[src/rtl/uart_boot_loader.sv]
// uart_boot_loader: receives a framed program image on a UART RX line, packs
// the payload into 32-bit little-endian words, writes them to instruction
// memory from ADDR_PROGRAM_MIN upward, and holds the core in reset meanwhile.
// Frame: 0xA5, LEN_HI, LEN_LO, 4*LEN payload bytes, CHK (XOR of payload).
// Optional: define LOADER_TIMEOUT_EN to abort a frame that stalls for
// TIMEOUT_BITS bit-times between bytes (err_code 100).
module uart_boot_loader #(
  parameter int unsigned CLK_FREQ         = 50_000_000,
  parameter int unsigned BAUD             = 9600,
  parameter logic [31:0] ADDR_PROGRAM_MIN = 32'h0040_0000,
  parameter int unsigned MAX_WORDS        = 64,
  parameter int unsigned TIMEOUT_BITS     = 40
) (
  input  logic        clk,
  input  logic        rst,
  input  logic        rx,
  output logic        cpu_hold,
  output logic        mem_we,
  output logic [31:0] mem_addr,
  output logic [31:0] mem_wdata,
  output logic        busy,
  output logic        done,
  output logic [2:0]  err_code,
  output logic [15:0] word_count
);

  localparam int unsigned CLKS_PER_BIT = CLK_FREQ / BAUD;
  localparam int unsigned HALF_BIT     = CLKS_PER_BIT / 2;
  localparam int unsigned CW           = $clog2(CLKS_PER_BIT) + 1;

  localparam logic [2:0] ERR_NONE     = 3'b000;
  localparam logic [2:0] ERR_FRAMING  = 3'b001;
  localparam logic [2:0] ERR_LENGTH   = 3'b010;
  localparam logic [2:0] ERR_CHECKSUM = 3'b011;
  localparam logic [2:0] ERR_TIMEOUT  = 3'b100;

  // A bit time below two clocks cannot be mid-sampled; refuse to elaborate.
  if (CLKS_PER_BIT < 2 || TIMEOUT_BITS == 0) begin : g_bad_cfg
    $error("uart_boot_loader: CLKS_PER_BIT must be >= 2 and TIMEOUT_BITS nonzero");
  end

  typedef enum logic [1:0] {RX_IDLE, RX_START, RX_DATA, RX_STOP} rx_state_e;
  typedef enum logic [2:0] {L_IDLE, L_LEN_HI, L_LEN_LO, L_DATA, L_CHECK, L_DONE} ld_state_e;

  // ---------------- byte receiver ----------------
  logic            rx_meta_q, rx_sync_q;
  rx_state_e       rx_state_q, rx_state_d;
  logic [CW-1:0]   bit_cnt_q, bit_cnt_d;
  logic [2:0]      bit_idx_q, bit_idx_d;
  logic [7:0]      shift_q, shift_d;
  logic            byte_valid_q, byte_valid_d;
  logic [7:0]      rx_byte_q, rx_byte_d;
  logic            frame_err_q, frame_err_d;

  // Two-flop synchronizer for the asynchronous RX line (idles high).
  always_ff @(posedge clk or negedge rst) begin
    if (!rst) begin
      rx_meta_q <= 1'b1;
      rx_sync_q <= 1'b1;
    end else begin
      rx_meta_q <= rx;
      rx_sync_q <= rx_meta_q;
    end
  end

  // Receiver next state: mid-bit sampling of start, 8 data bits LSB first, stop.
  always_comb begin
    rx_state_d   = rx_state_q;
    bit_cnt_d    = bit_cnt_q + 1'b1;
    bit_idx_d    = bit_idx_q;
    shift_d      = shift_q;
    byte_valid_d = 1'b0;
    rx_byte_d    = rx_byte_q;
    frame_err_d  = 1'b0;
    case (rx_state_q)
      RX_IDLE: begin
        bit_cnt_d = '0;
        if (!rx_sync_q) rx_state_d = RX_START;
        else            rx_state_d = RX_IDLE;
      end
      RX_START: begin
        if (bit_cnt_q == CW'(HALF_BIT - 1)) begin
          bit_cnt_d = '0;
          bit_idx_d = 3'd0;
          if (rx_sync_q) rx_state_d = RX_IDLE;   // glitch, not a start bit
          else           rx_state_d = RX_DATA;
        end else begin
          rx_state_d = RX_START;
        end
      end
      RX_DATA: begin
        if (bit_cnt_q == CW'(CLKS_PER_BIT - 1)) begin
          bit_cnt_d = '0;
          shift_d   = {rx_sync_q, shift_q[7:1]};
          if (bit_idx_q == 3'd7) rx_state_d = RX_STOP;
          else                   bit_idx_d  = bit_idx_q + 3'd1;
        end else begin
          rx_state_d = RX_DATA;
        end
      end
      RX_STOP: begin
        if (bit_cnt_q == CW'(CLKS_PER_BIT - 1)) begin
          rx_state_d = RX_IDLE;
          if (rx_sync_q) begin
            byte_valid_d = 1'b1;
            rx_byte_d    = shift_q;
          end else begin
            frame_err_d  = 1'b1;
          end
        end else begin
          rx_state_d = RX_STOP;
        end
      end
      default: rx_state_d = RX_IDLE;
    endcase
  end

  // Receiver state and byte/error pulse registers.
  always_ff @(posedge clk or negedge rst) begin
    if (!rst) begin
      rx_state_q   <= RX_IDLE;
      bit_cnt_q    <= '0;
      bit_idx_q    <= 3'd0;
      shift_q      <= 8'h00;
      byte_valid_q <= 1'b0;
      rx_byte_q    <= 8'h00;
      frame_err_q  <= 1'b0;
    end else begin
      rx_state_q   <= rx_state_d;
      bit_cnt_q    <= bit_cnt_d;
      bit_idx_q    <= bit_idx_d;
      shift_q      <= shift_d;
      byte_valid_q <= byte_valid_d;
      rx_byte_q    <= rx_byte_d;
      frame_err_q  <= frame_err_d;
    end
  end

  // ---------------- loader ----------------
  ld_state_e   state_q, state_d;
  logic [7:0]  len_hi_q, len_hi_d;
  logic [15:0] len_q, len_d;
  logic [7:0]  chk_q, chk_d;
  logic [1:0]  lane_q, lane_d;
  logic [23:0] word_buf_q, word_buf_d;
  logic        cpu_hold_q, cpu_hold_d;
  logic        mem_we_q, mem_we_d;
  logic [31:0] mem_addr_q, mem_addr_d;
  logic [31:0] mem_wdata_q, mem_wdata_d;
  logic        busy_q, busy_d;
  logic        done_q, done_d;
  logic [2:0]  err_q, err_d;
  logic [15:0] word_count_q, word_count_d;
  logic [15:0] len_new_s;
  logic        tmo_hit_s;

  assign len_new_s = {len_hi_q, rx_byte_q};

`ifdef LOADER_TIMEOUT_EN
  localparam int unsigned TMO_LIMIT = TIMEOUT_BITS * CLKS_PER_BIT;
  localparam int unsigned TW        = $clog2(TMO_LIMIT + 1);
  logic [TW-1:0] tmo_q, tmo_d;

  // Inter-byte stall counter, live only while a frame is open.
  always_comb begin
    if ((state_q == L_LEN_HI || state_q == L_LEN_LO || state_q == L_DATA ||
         state_q == L_CHECK) && !byte_valid_q) begin
      tmo_d = tmo_q + 1'b1;
    end else begin
      tmo_d = '0;
    end
  end

  assign tmo_hit_s = (tmo_q == TW'(TMO_LIMIT - 1));

  // Stall counter register.
  always_ff @(posedge clk or negedge rst) begin
    if (!rst) tmo_q <= '0;
    else      tmo_q <= tmo_d;
  end
`else
  assign tmo_hit_s = 1'b0;
`endif

  // Loader next state: frame parsing, word assembly, write strobe, status.
  always_comb begin
    state_d      = state_q;
    len_hi_d     = len_hi_q;
    len_d        = len_q;
    chk_d        = chk_q;
    lane_d       = lane_q;
    word_buf_d   = word_buf_q;
    cpu_hold_d   = cpu_hold_q;
    mem_we_d     = 1'b0;
    mem_addr_d   = mem_addr_q;
    mem_wdata_d  = mem_wdata_q;
    done_d       = done_q;
    err_d        = err_q;
    word_count_d = word_count_q;
    if (frame_err_q) begin
      err_d   = ERR_FRAMING;
      state_d = L_IDLE;
    end else if (mem_we_q) begin
      // Strobe cycle: the address was valid during the write, advance now.
      mem_addr_d   = mem_addr_q + 32'd4;
      word_count_d = word_count_q + 16'd1;
      if (word_count_q + 16'd1 == len_q) state_d = L_CHECK;
      else                               state_d = state_q;
    end else if (state_q == L_DONE) begin
      done_d     = 1'b1;
      cpu_hold_d = 1'b0;
      state_d    = L_IDLE;
    end else if (tmo_hit_s) begin
      err_d   = ERR_TIMEOUT;
      state_d = L_IDLE;
    end else if (byte_valid_q) begin
      case (state_q)
        L_IDLE: begin
          if (rx_byte_q == 8'hA5) begin
            state_d      = L_LEN_HI;
            cpu_hold_d   = 1'b1;
            done_d       = 1'b0;
            err_d        = ERR_NONE;
            word_count_d = 16'd0;
            chk_d        = 8'h00;
            lane_d       = 2'd0;
            mem_addr_d   = ADDR_PROGRAM_MIN;
          end else begin
            state_d = L_IDLE;
          end
        end
        L_LEN_HI: begin
          len_hi_d = rx_byte_q;
          state_d  = L_LEN_LO;
        end
        L_LEN_LO: begin
          len_d = len_new_s;
          if (len_new_s > 16'(MAX_WORDS)) begin
            err_d   = ERR_LENGTH;
            state_d = L_IDLE;
          end else if (len_new_s == 16'd0) begin
            state_d = L_CHECK;
          end else begin
            state_d = L_DATA;
          end
        end
        L_DATA: begin
          chk_d  = chk_q ^ rx_byte_q;
          lane_d = lane_q + 2'd1;
          case (lane_q)
            2'd0: word_buf_d[7:0]   = rx_byte_q;
            2'd1: word_buf_d[15:8]  = rx_byte_q;
            2'd2: word_buf_d[23:16] = rx_byte_q;
            2'd3: begin
              mem_wdata_d = {rx_byte_q, word_buf_q};
              mem_we_d    = 1'b1;
            end
            default: word_buf_d = word_buf_q;
          endcase
        end
        L_CHECK: begin
          if (rx_byte_q == chk_q) begin
            state_d = L_DONE;
          end else begin
            err_d   = ERR_CHECKSUM;
            state_d = L_IDLE;
          end
        end
        default: state_d = L_IDLE;
      endcase
    end else begin
      state_d = state_q;
    end
    busy_d = (state_d != L_IDLE);
  end

  // Loader state and registered outputs.
  always_ff @(posedge clk or negedge rst) begin
    if (!rst) begin
      state_q      <= L_IDLE;
      len_hi_q     <= 8'h00;
      len_q        <= 16'd0;
      chk_q        <= 8'h00;
      lane_q       <= 2'd0;
      word_buf_q   <= 24'd0;
      cpu_hold_q   <= 1'b0;
      mem_we_q     <= 1'b0;
      mem_addr_q   <= ADDR_PROGRAM_MIN;
      mem_wdata_q  <= 32'd0;
      busy_q       <= 1'b0;
      done_q       <= 1'b0;
      err_q        <= ERR_NONE;
      word_count_q <= 16'd0;
    end else begin
      state_q      <= state_d;
      len_hi_q     <= len_hi_d;
      len_q        <= len_d;
      chk_q        <= chk_d;
      lane_q       <= lane_d;
      word_buf_q   <= word_buf_d;
      cpu_hold_q   <= cpu_hold_d;
      mem_we_q     <= mem_we_d;
      mem_addr_q   <= mem_addr_d;
      mem_wdata_q  <= mem_wdata_d;
      busy_q       <= busy_d;
      done_q       <= done_d;
      err_q        <= err_d;
      word_count_q <= word_count_d;
    end
  end

  assign cpu_hold   = cpu_hold_q;
  assign mem_we     = mem_we_q;
  assign mem_addr   = mem_addr_q;
  assign mem_wdata  = mem_wdata_q;
  assign busy       = busy_q;
  assign done       = done_q;
  assign err_code   = err_q;
  assign word_count = word_count_q;

endmodule

[config.mk]
export PLATFORM = asap7
export DESIGN_NAME = uart_boot_loader
export DESIGN_NICKNAME = d
export VERILOG_FILES = /design/src/rtl/uart_boot_loader.sv
export SDC_FILE = /design/constraint.sdc
export NUM_CORES = 1
export LEC_CHECK = 0
export BUFFER_PORTS_ARGS = -buffer_cell BUFx4_ASAP7_75t_R
export CAP_MARGIN = 40
export CORE_ASPECT_RATIO = 0.7
export CORE_MARGIN = 1
export CORE_UTILIZATION = 45
export CORNER = BC
export CTS_BUF_LIST = BUFx8_ASAP7_75t_R
export DETAILED_ROUTE_END_ITERATION = 7
export SLEW_MARGIN = 25
export SYNTH_ARGS = -nofsm -noshare
export SYNTH_HDL_FRONTEND = slang
export SYNTH_SLANG_ARGS = --single-unit
[constraint.sdc]
# times in ps, capacitances in fF
create_clock -name clk -period 460 [get_ports clk]
set_clock_uncertainty 5 [all_clocks]
set_input_delay 23 -clock clk [delete_from_list [all_inputs] [get_ports clk]]
set_output_delay 23 -clock clk [all_outputs]
set_load 1 [all_outputs]
==> impl_metrics.tcl, run 1 <==
set metrics [dict create \
    rows 54 \
    violations "hold timing" \
    rsz0062_at_grt "false" \
    antenna_left 0 \
    seq_area_frac_synth_pct 50.1 \
    coreArea_sq_um 305 \
    post_drt_via_cell_ratio 7.07 \
    root_buffer "BUFx8" \
    fin_crit_sh_pct 77.0 \
    clock_path_buffers 2 \
    grt_usage_pct 8.53 \
    ctsResizeCount 0 \
    cap_viol_max_count 0 \
    cts_buffers 17 \
    crit_path_max_fanout 63 \
    area_delta_synth_final_pct 15.4 \
    ys_seq_elements 184 \
    dieWidth_um 23.0 \
    ir_worst_vdd_mv 2.51 \
    routed_wl_um 2660 \
    yosysUniqueCellTypes 35 \
    dr.pass1.iters 4 \
    synth_cells 945 \
    startpoint_type "register" \
    crit_arrival_ps 385 \
    grt_pass1_vias 8263 \
    maxSlewHeadroom_pct 24.6 \
    ys_warn_count 1 \
    hold_violations 3 \
    final_max_slew_viol_count 0 \
    drt_iter0_markers 282 \
    whs_ps -0.474 \
    route.detailed.drc 0 \
    cts_max_level 4 \
    grt_overflow 0 \
    vias 9299 \
    ys.flop_type "DFFASRHQNx1" \
    worst_slew_pin_slew_ps 241 \
    m3WireLength_um 1220 \
    power.leakage_nw 84.8 \
    placedCellCount 1279 \
    clock_latency_ps 50 \
    dieArea_sq_um 385 \
    cts_setup_buffers 0 \
    power-per-cell-area_nw_per_um2 4880 \
    avgSynthCellArea_sq_um 0.147 \
    place.gp.congestion 0.540 \
    nets 1198 \
    timing.fmax_mhz 2820 \
    io_buffers 86 \
    clock_sinks 184 \
    drive_gt1_share_pct 27.2 \
    synthArstFlopShare_pct 100 \
    crit_path_end_kind "register" \
    grt_max_degree 73 \
    crit_type "register to register" \
    die_h_um 16.7 \
    finalSetupTns_ps 0 \
    io_pins 90 \
    wl_m4_um 210 \
    n_antenna_cell 0 \
    synth_area_sq_um 139 \
    stdcell_count 1315 \
    wl_per_cell_um 2.02 \
    place_hpwl_um 1940 \
    fin_crit_ps 354 \
    cp.required_ps 491 \
    setup_violations 0 \
    postCtsHoldBufs 4 \
    hp-class "primary input to asynchronous set/reset pin" \
    path_clk_slew_ps 14 \
    tritoncts "built" \
    m2Wirelength_um 1170 \
    start_util_pct 45.6 \
    status "finished, violations left" \
    grt_pass1_wl_um 4230 \
]
==> per-layer routing <==
layer | vias to the layer above | track usage (%) | part of all wire, %
M7 | - | 0 | 0
M6 | 0 | 0 | 0
M5 | 0 | 1.87 | 2.1
M4 | 94 | 2.40 | 7.9
M3 | 459 | 15.2 | 46
M2 | 5294 | 22.7 | 44
M1 | 3452 | - | -
==> per-stage QoR <==
step / instance area (sq um) / setup slack, ps / total power, W / util, %
floorplan: 147 / 153 / 0.000352 / -
detailed placement: 156 / 114 / 0.000365 / 51.0
CTS: 160 / 110 / 0.000791 / 52.5
finish: 161 / 106 / 0.000784 / 52.6
global placement: 156 / 120 / 0.000365 / 51.0
global route: 161 / 97.8 / 0.000811 / 52.6
==> layout by cell type (no fill, tap or decap), types with 5 or more instances in the layout <==
| cell type | n |
|---|---|
| BUFx4 | 86 |
| BUFx3 | 5 |
| BUFx8 | 21 |
| AO21x1 | 40 |
| NOR2x1 | 21 |
| TIEHIx1 | 184 |
| DFFASRHQNx1 | 184 |
| INVx1 | 121 |
| XNOR2x2 | 40 |
| OR4x2 | 5 |
| AND2x2 | 49 |
| AOI21x1 | 46 |
| AND4x1 | 23 |
| OR5x1 | 5 |
| AND3x1 | 68 |
| NAND2x1 | 84 |
| OA211x2 | 9 |
| OA21x2 | 77 |
| OR2x2 | 16 |
| OAI21x1 | 27 |
| AND5x1 | 6 |
| OR3x1 | 34 |
| OR4x1 | 24 |
==> power by group <==
group          internal [W]  switching [W]  total (W)
clock network      0.000214       0.000211   0.000426
logic            0.00000291      0.0000266  0.0000296
registers          0.000329    0.000000381   0.000329
==> cells by family (layout without fill, tap and decap cells) <==
family / count (synthesis) / after routing / share of synthesized area (%)
and+or+nand+nor: 342 / 342 / 22.6
xor gates and xnor gates: 45 / 45 / 5.19
other: 2 / 187 / 0.0628
DFF: 184 / 184 / 50.1
buffers and inverters: 169 / 246 / 6.69
AOI/OAI and AO/OA: 203 / 203 / 15.4
==> cell usage after synthesis (2+ instances only) <==
library cell | n | area [sq um]
BUFx2 | 42 | 3.06
OR5x1 | 5 | 0.583
NOR2x1 | 21 | 1.84
OA21x2 | 77 | 7.86
AND4x1 | 23 | 2.35
OR3x1 | 34 | 2.97
XOR2x2 | 4 | 0.642
INVx1 | 117 | 5.12
OR4x1 | 24 | 2.45
DFFASRHQNx1 | 184 | 69.8
OR4x2 | 5 | 0.583
AND5x1 | 6 | 0.700
BUFx6f | 2 | 0.292
BUFx8 | 2 | 0.350
AO21x1 | 40 | 3.50
OAI21x1 | 27 | 3.15
XNOR2x2 | 40 | 6.42
AND2x2 | 49 | 4.29
AOI21x1 | 46 | 5.37
NAND2x1 | 84 | 7.35
AND3x1 | 69 | 6.04
AO221x1 | 2 | 0.292
NOR3x1 | 3 | 0.481
OA211x2 | 9 | 1.05
OR2x2 | 16 | 1.40
BUFx3 | 5 | 0.437
==> path summary, 6_finish.rpt <==
check	from	to	slack [ps]	cells past startpoint
max in group asynchronous	rst	word_buf_q[7]$_DFFE_PN0P_	334	3
worst min-delay path	rst	word_count[6]$_DFFE_PN0P_	-0.5	2
min in group clk	rx	rx_meta_q$_DFF_PN1_	8	4
worst min register to register	rx_meta_q$_DFF_PN1_	rx_sync_q$_DFF_PN1_	26	1
worst max register to register	mem_we$_DFF_PN0_	mem_wdata[20]$_DFFE_PN0P_	106	8
worst max-delay path	mem_we$_DFF_PN0_	mem_wdata[20]$_DFFE_PN0P_	106	8
==> worst max-delay path, cell delays in order, from the launching register on <==
cell,delay (ps)
DFFASRHQNx1,81
INVx2,14
AOI21x1,19
AND3x1,23
BUFx3,26
AND3x1,47
AND3x2,32
BUFx6f,27
OA21x2,29
==> cell type report <==
| type | instances | area (sq um) |
|---|---|---|
| clock inverters | 10 | 0.671 |
| inverters | 118 | 5.18 |
| flip-flops and latches | 184 | 69.8 |
| multi-input cells | 590 | 60.1 |
| repair buffers | 97 | 9.97 |
| fillers | 1618 | 145 |
| tie cells | 187 | 8.18 |
| well taps | 108 | 3.15 |
| clock buffers | 21 | 3.67 |
==> state kept, by name, summed over array words and instances, names as in the netlist, 2 cells and up <==
| signal | cells |
|---|---|
| bit_cnt_q | 14 |
| bit_idx_q | 3 |
| chk_q | 8 |
| err_code | 2 |
| lane_q | 2 |
| len_hi_q | 8 |
| len_q | 16 |
| mem_addr | 30 |
| mem_wdata | 32 |
| rx_byte_q | 8 |
| rx_state_q | 2 |
| shift_q | 8 |
| state_q | 3 |
| word_buf_q | 24 |
| word_count | 16 |
(Power assumes the default switching activity.)
==> run 2, diff against run 1 <==
Clock period 460 ps to 330 ps, I/O delays scaled along.
==> impl_metrics.tcl, run 2 (synthesis gave the netlist of run 1 again) <==
set metrics [dict create \
    nets 1230 \
    post-route-util_pct 53.6 \
    path_clk_slew_ps 15 \
    rows 54 \
    crit_path_max_fanout 13 \
    grt_use_m3_pct 15.7 \
    dieArea_sq_um 385 \
    maxSlewHeadroom_pct 51.5 \
    area_delta_synth_final_pct 17.5 \
    grt_max_degree 56 \
    ir_worst_vdd_mv 4.10 \
    n_antenna_cell 0 \
    ctsResizeCount 0 \
    worst_slew_pin_slew_ps 155 \
    route.detailed.drc 0 \
    tritoncts "built" \
    crit_top_cell "INVx1" \
    power_w 0.00111 \
    power.leakage_nw 89.3 \
    crit_arrival_ps 334 \
    io_buffers 86 \
    cpPeakStageDelay_ps 63 \
    power-per-cell-area_nw_per_um2 6800 \
    grt_overflow 0 \
    grtUsagem2_pct 23.3 \
    clock_path_buffers 2 \
    setup_violations 0 \
    place_hpwl_um 1990 \
    grt_pass1_wl_um 4350 \
    start_util_pct 45.6 \
    fin_crit_ps 304 \
    rr_startpoint "state_q[2]$_DFF_PN0_" \
    final_cell_mix "DFFASRHQNx1, TIEHIx1, INVx1" \
    place_area_sq_um 158 \
    dr.pass1.iters 3 \
    finalSetupTns_ps 0 \
    final_max_slew_viol_count 0 \
    wl_per_cell_um 2.03 \
    cts_max_level 4 \
    clock_sinks 184 \
    fin_crit_sh_pct 92.0 \
    cap_viol_max_count 0 \
    routed_wl_um 2740 \
    place.gp.congestion 0.553 \
    hp-class "primary input to asynchronous set/reset pin" \
    final_area_sq_um 164 \
    m4_usage_pct 2.60 \
    cts_setup_buffers 0 \
    io_pins 90 \
    hold_violations 0 \
    startpoint_type "register" \
    timing.fmax_mhz 3290 \
    grt_pass1_vias 8500 \
    drt_iter0_markers 238 \
    drive_gt1_share_pct 29.3 \
    coreArea_sq_um 305 \
    rrSetupSlack_ps 26 \
    cp_cell_sequence "NOR2x1, AOI21x1, AND3x1, INVx1, OR4x1, OR3x1, OA211x2, INVx1" \
    die_h_um 16.7 \
    startpoint "state_q[2]$_DFF_PN0_" \
    post_drt_via_cell_ratio 7.02 \
    clock_latency_ps 51 \
    cts_buffers 17 \
    largest_reg_flops 32 \
    cp.required_ps 361 \
    antenna_left 0 \
    root_buffer "BUFx8" \
    crit_path_end_kind "register" \
    rsz0062_at_grt "false" \
    grt-busiest-layer "M2" \
    dieWidth_um 23.0 \
    postCtsHoldBufs 7 \
    grt_usage_pct 8.73 \
    cp_slowest_cell "DFFASRHQNx1" \
    status "complete, no violations" \
    cp_num_buf_inv 2 \
    crit_type "register to register" \
    path_delay_family "simple AND/OR/NAND/NOR gates" \
    vias 9446 \
]
## run 2: cell types whose count changed in the layout (fill, tap and decap cells not counted), sizes merged
cell     delta
INV         -2
BUF        +32
CKINVDC     +1
## run 2: layer usage
metal | routed length, um | share of wire, %
M4 | 180 | 6.6
M7 | 0 | 0
M5 | 53 | 1.9
M2 | 1230 | 45
M6 | 0 | 0
M3 | 1270 | 46
## run 2: area by class of cell
type,instances,area (sq um)
Inverter,118,5.18
Timing Repair Buffer,129,12.6
Tie cell,187,8.18
Multi-Input combinational cell,590,60.1
Tap cell,108,3.15
Sequential cell,184,69.8
Clock inverter,9,1.01
Fill cell,1690,142
Clock buffer,21,3.67
## run 2: path summary, 6_finish.rpt
check / endpoint / cells past startpoint
max in group asynchronous: mem_addr[22]$_DFFE_PN1P_ / 4
min reg2reg: rx_sync_q$_DFF_PN1_ / 1
max: lane_q[1]$_DFFE_PN0P_ / 8
min: word_count[4]$_DFFE_PN0P_ / 4
max reg2reg: lane_q[1]$_DFFE_PN0P_ / 8
min in group clk: rx_meta_q$_DFF_PN1_ / 5
## run 2: report_power, final
group / leakage (nW) / total, W / switching (W) / internal, W
Clock: 3.80 / 0.000614 / 0.000310 / 0.000304
Sequential: 18.4 / 0.000458 / 0.000000525 / 0.000458
Combinational: 67.1 / 0.0000412 / 0.0000375 / 0.00000367
Total: 89.3 / 0.00111 / 0.000348 / 0.000765
## run 2: worst register-to-register path: stages (launching register included)
cell and delay [ps]:
DFFASRHQNx1 63, NOR2x1 25, AOI21x1 19, AND3x1 25, INVx1 10, OR4x1 35
OR3x1 53, OA211x2 47, INVx1 7
## run 2: metrics by stage
step                      hold WS, ps  worst slack (ps)  std cells
after CTS                        6.94              27.6       1346
after global placement           17.7              34.0       1309
after global routing             5.75              12.8       1346
final                            2.64              26.5       1346
after floorplan                 -14.3              22.9       1130
after detailed placement         17.8              32.3       1309
==> run 3, diff against run 2 <==
Settings changed: CORE_MARGIN 1 to 0.5.
==> impl_metrics.tcl, run 3 (synthesis gave the netlist of run 1 again) <==
set metrics [dict create \
    crit_path_max_fanout 8 \
    crit_type "register to register" \
    start_util_pct 45.6 \
    grt_usage_pct 9.75 \
    hold_violations 0 \
    clock_path_buffers 2 \
    rr_startpoint "word_count[5]$_DFFE_PN0P_" \
    grt_pass1_vias 8228 \
    rrSetupSlack_ps 25 \
    n_fill_cell 1663 \
    place_hpwl_um 1950 \
    crit_path_end_kind "register" \
    post-route-util_pct 53.7 \
    tritoncts "built" \
    worst_hold_path.num_cells 5 \
    min_to "rx_meta_q$_DFF_PN1_" \
    wl_m4_um 215 \
    grt_max_degree 66 \
    vias 9496 \
    final_area_sq_um 164 \
    ir_worst_vdd_mv 3.95 \
    drt_iter0_markers 269 \
    clock_sinks 184 \
    fin_crit_sh_pct 92.3 \
    startpoint_type "register" \
    rows 54 \
    rr_endpoint "busy$_DFF_PN0_" \
    m3WireLength_um 1230 \
    antenna_left 0 \
    maxSlewHeadroom_pct 43.7 \
    area_delta_synth_final_pct 17.7 \
    final_max_slew_viol_count 0 \
    post_drt_via_cell_ratio 7.03 \
    dieArea_sq_um 346 \
    dr.pass1.iters 3 \
    io_buffers 86 \
    io_pins 90 \
    cts_buffers 17 \
    worst_slew_pin_slew_ps 180 \
    cap_viol_max_count 0 \
    crit_arrival_ps 345 \
    dieWidth_um 22.0 \
    place.gp.congestion 0.549 \
    route.detailed.drc 0 \
    largest_reg_flops 32 \
    hold_start "rx" \
    power-per-cell-area_nw_per_um2 6800 \
    grt_pass1_wl_um 4260 \
    power.leakage_nw 90.0 \
    routed_wl_um 2700 \
    coreArea_sq_um 305 \
    hp-class "primary input to register" \
    timing.fmax_mhz 3280 \
    drive_gt1_share_pct 29.5 \
    status "complete, no violations" \
    fin_crit_ps 305 \
    rsz0062_at_grt "false" \
    cts_max_level 4 \
    cp.required_ps 370 \
    root_buffer "BUFx8" \
    fin_ws_ps 25.3 \
    finalSetupTns_ps 0 \
    clock_latency_ps 54 \
    place_area_sq_um 159 \
    m2Wirelength_um 1190 \
    nets 1234 \
    r2r_cells 8 \
    preCtsSetupSlack_ps 31.7 \
    whs_ps 9.02 \
    n_antenna_cell 0 \
    grt_overflow 0 \
    wl_per_cell_um 2.00 \
    final_cell_mix "DFFASRHQNx1, TIEHIx1, INVx1" \
    path_clk_slew_ps 15 \
    setup_violations 0 \
    die_h_um 15.7 \
]
run 3: changes by cell type in the layout (fill, tap and decap cells not counted), sizes merged:
| cell | before | now |
|---|---|---|
| BUF | 150 | 154 |
| INV | 126 | 128 |
| CKINVDC | 1 | 0 |
run 3: worst max-delay path by stage:
| stage | from | endpoint | slack (ps) | cells past startpoint |
|---|---|---|---|---|
| 3_5_place_dp | word_count[5]$_DFFE_PN0P_ | busy$_DFF_PN0_ | 32 | 8 |
| 4_1_cts | word_count[5]$_DFFE_PN0P_ | busy$_DFF_PN0_ | 27 | 8 |
| 6_report | word_count[5]$_DFFE_PN0P_ | busy$_DFF_PN0_ | 25 | 8 |
| 5_1_grt | word_count[3]$_DFFE_PN0P_ | busy$_DFF_PN0_ | 20 | 9 |
| 3_3_place_gp | word_count[5]$_DFFE_PN0P_ | busy$_DFF_PN0_ | 34 | 8 |
| 2_1_floorplan | rx_byte_q[0]$_DFFE_PN0P_ | mem_addr[28]$_DFFE_PN0P_ | 23 | 9 |
run 3: report_power, final:
part / switching [W] / total, W / internal, W
clock: 0.000310 / 0.000614 / 0.000304
combinational: 0.0000376 / 0.0000417 / 0.00000405
sequential: 0.000000544 / 0.000458 / 0.000458
run 3: cell type report:
cell class | instances | area (sq um) | area share [%]
tap | 108 | 3.15 | 1.92
tie | 187 | 8.18 | 4.99
inverter | 118 | 5.18 | 3.16
sequential | 184 | 69.8 | 42.5
multi-input combinational | 590 | 60.1 | 36.7
clock buffer | 21 | 3.67 | 2.24
clock inverter | 10 | 0.831 | 0.507
timing repair buffer | 133 | 13.1 | 7.97
run 3: worst max-delay path, cell delays in order (launching register included):
cell and delay (ps):
DFFASRHQNx1 56, OR4x2 42, OR3x1 42, OR4x2 42, OA211x2 30, OR2x2 18, AND4x1 14, OA21x2 18
OR4x2 30
run 3: layer usage:
layer / part of all wire (%) / GRT usage, % / vias up
M2: 44 / 26.4 / 5409
M1: - / - / 3524
M6: 0 / 0 / 0
M4: 8.0 / 2.39 / 96
M5: 2.5 / 2.53 / 0
M7: 0 / 0 / -
M3: 45 / 17.2 / 467
run 3: per-stage QoR:
stage | cells | total power [W]
2_1_floorplan | 1130 | 0.000491
3_3_place_gp | 1312 | 0.000510
3_5_place_dp | 1312 | 0.000510
4_1_cts | 1350 | 0.00112
5_1_grt | 1351 | 0.00115
6_report | 1351 | 0.00111
run 3: timing repair:
action                                 4_1_cts  5_1_grt
setup buffers                                0        0
gates resized for setup                      0        0
hold buffers                                 7        1
endpoints found under the hold margin       39        1
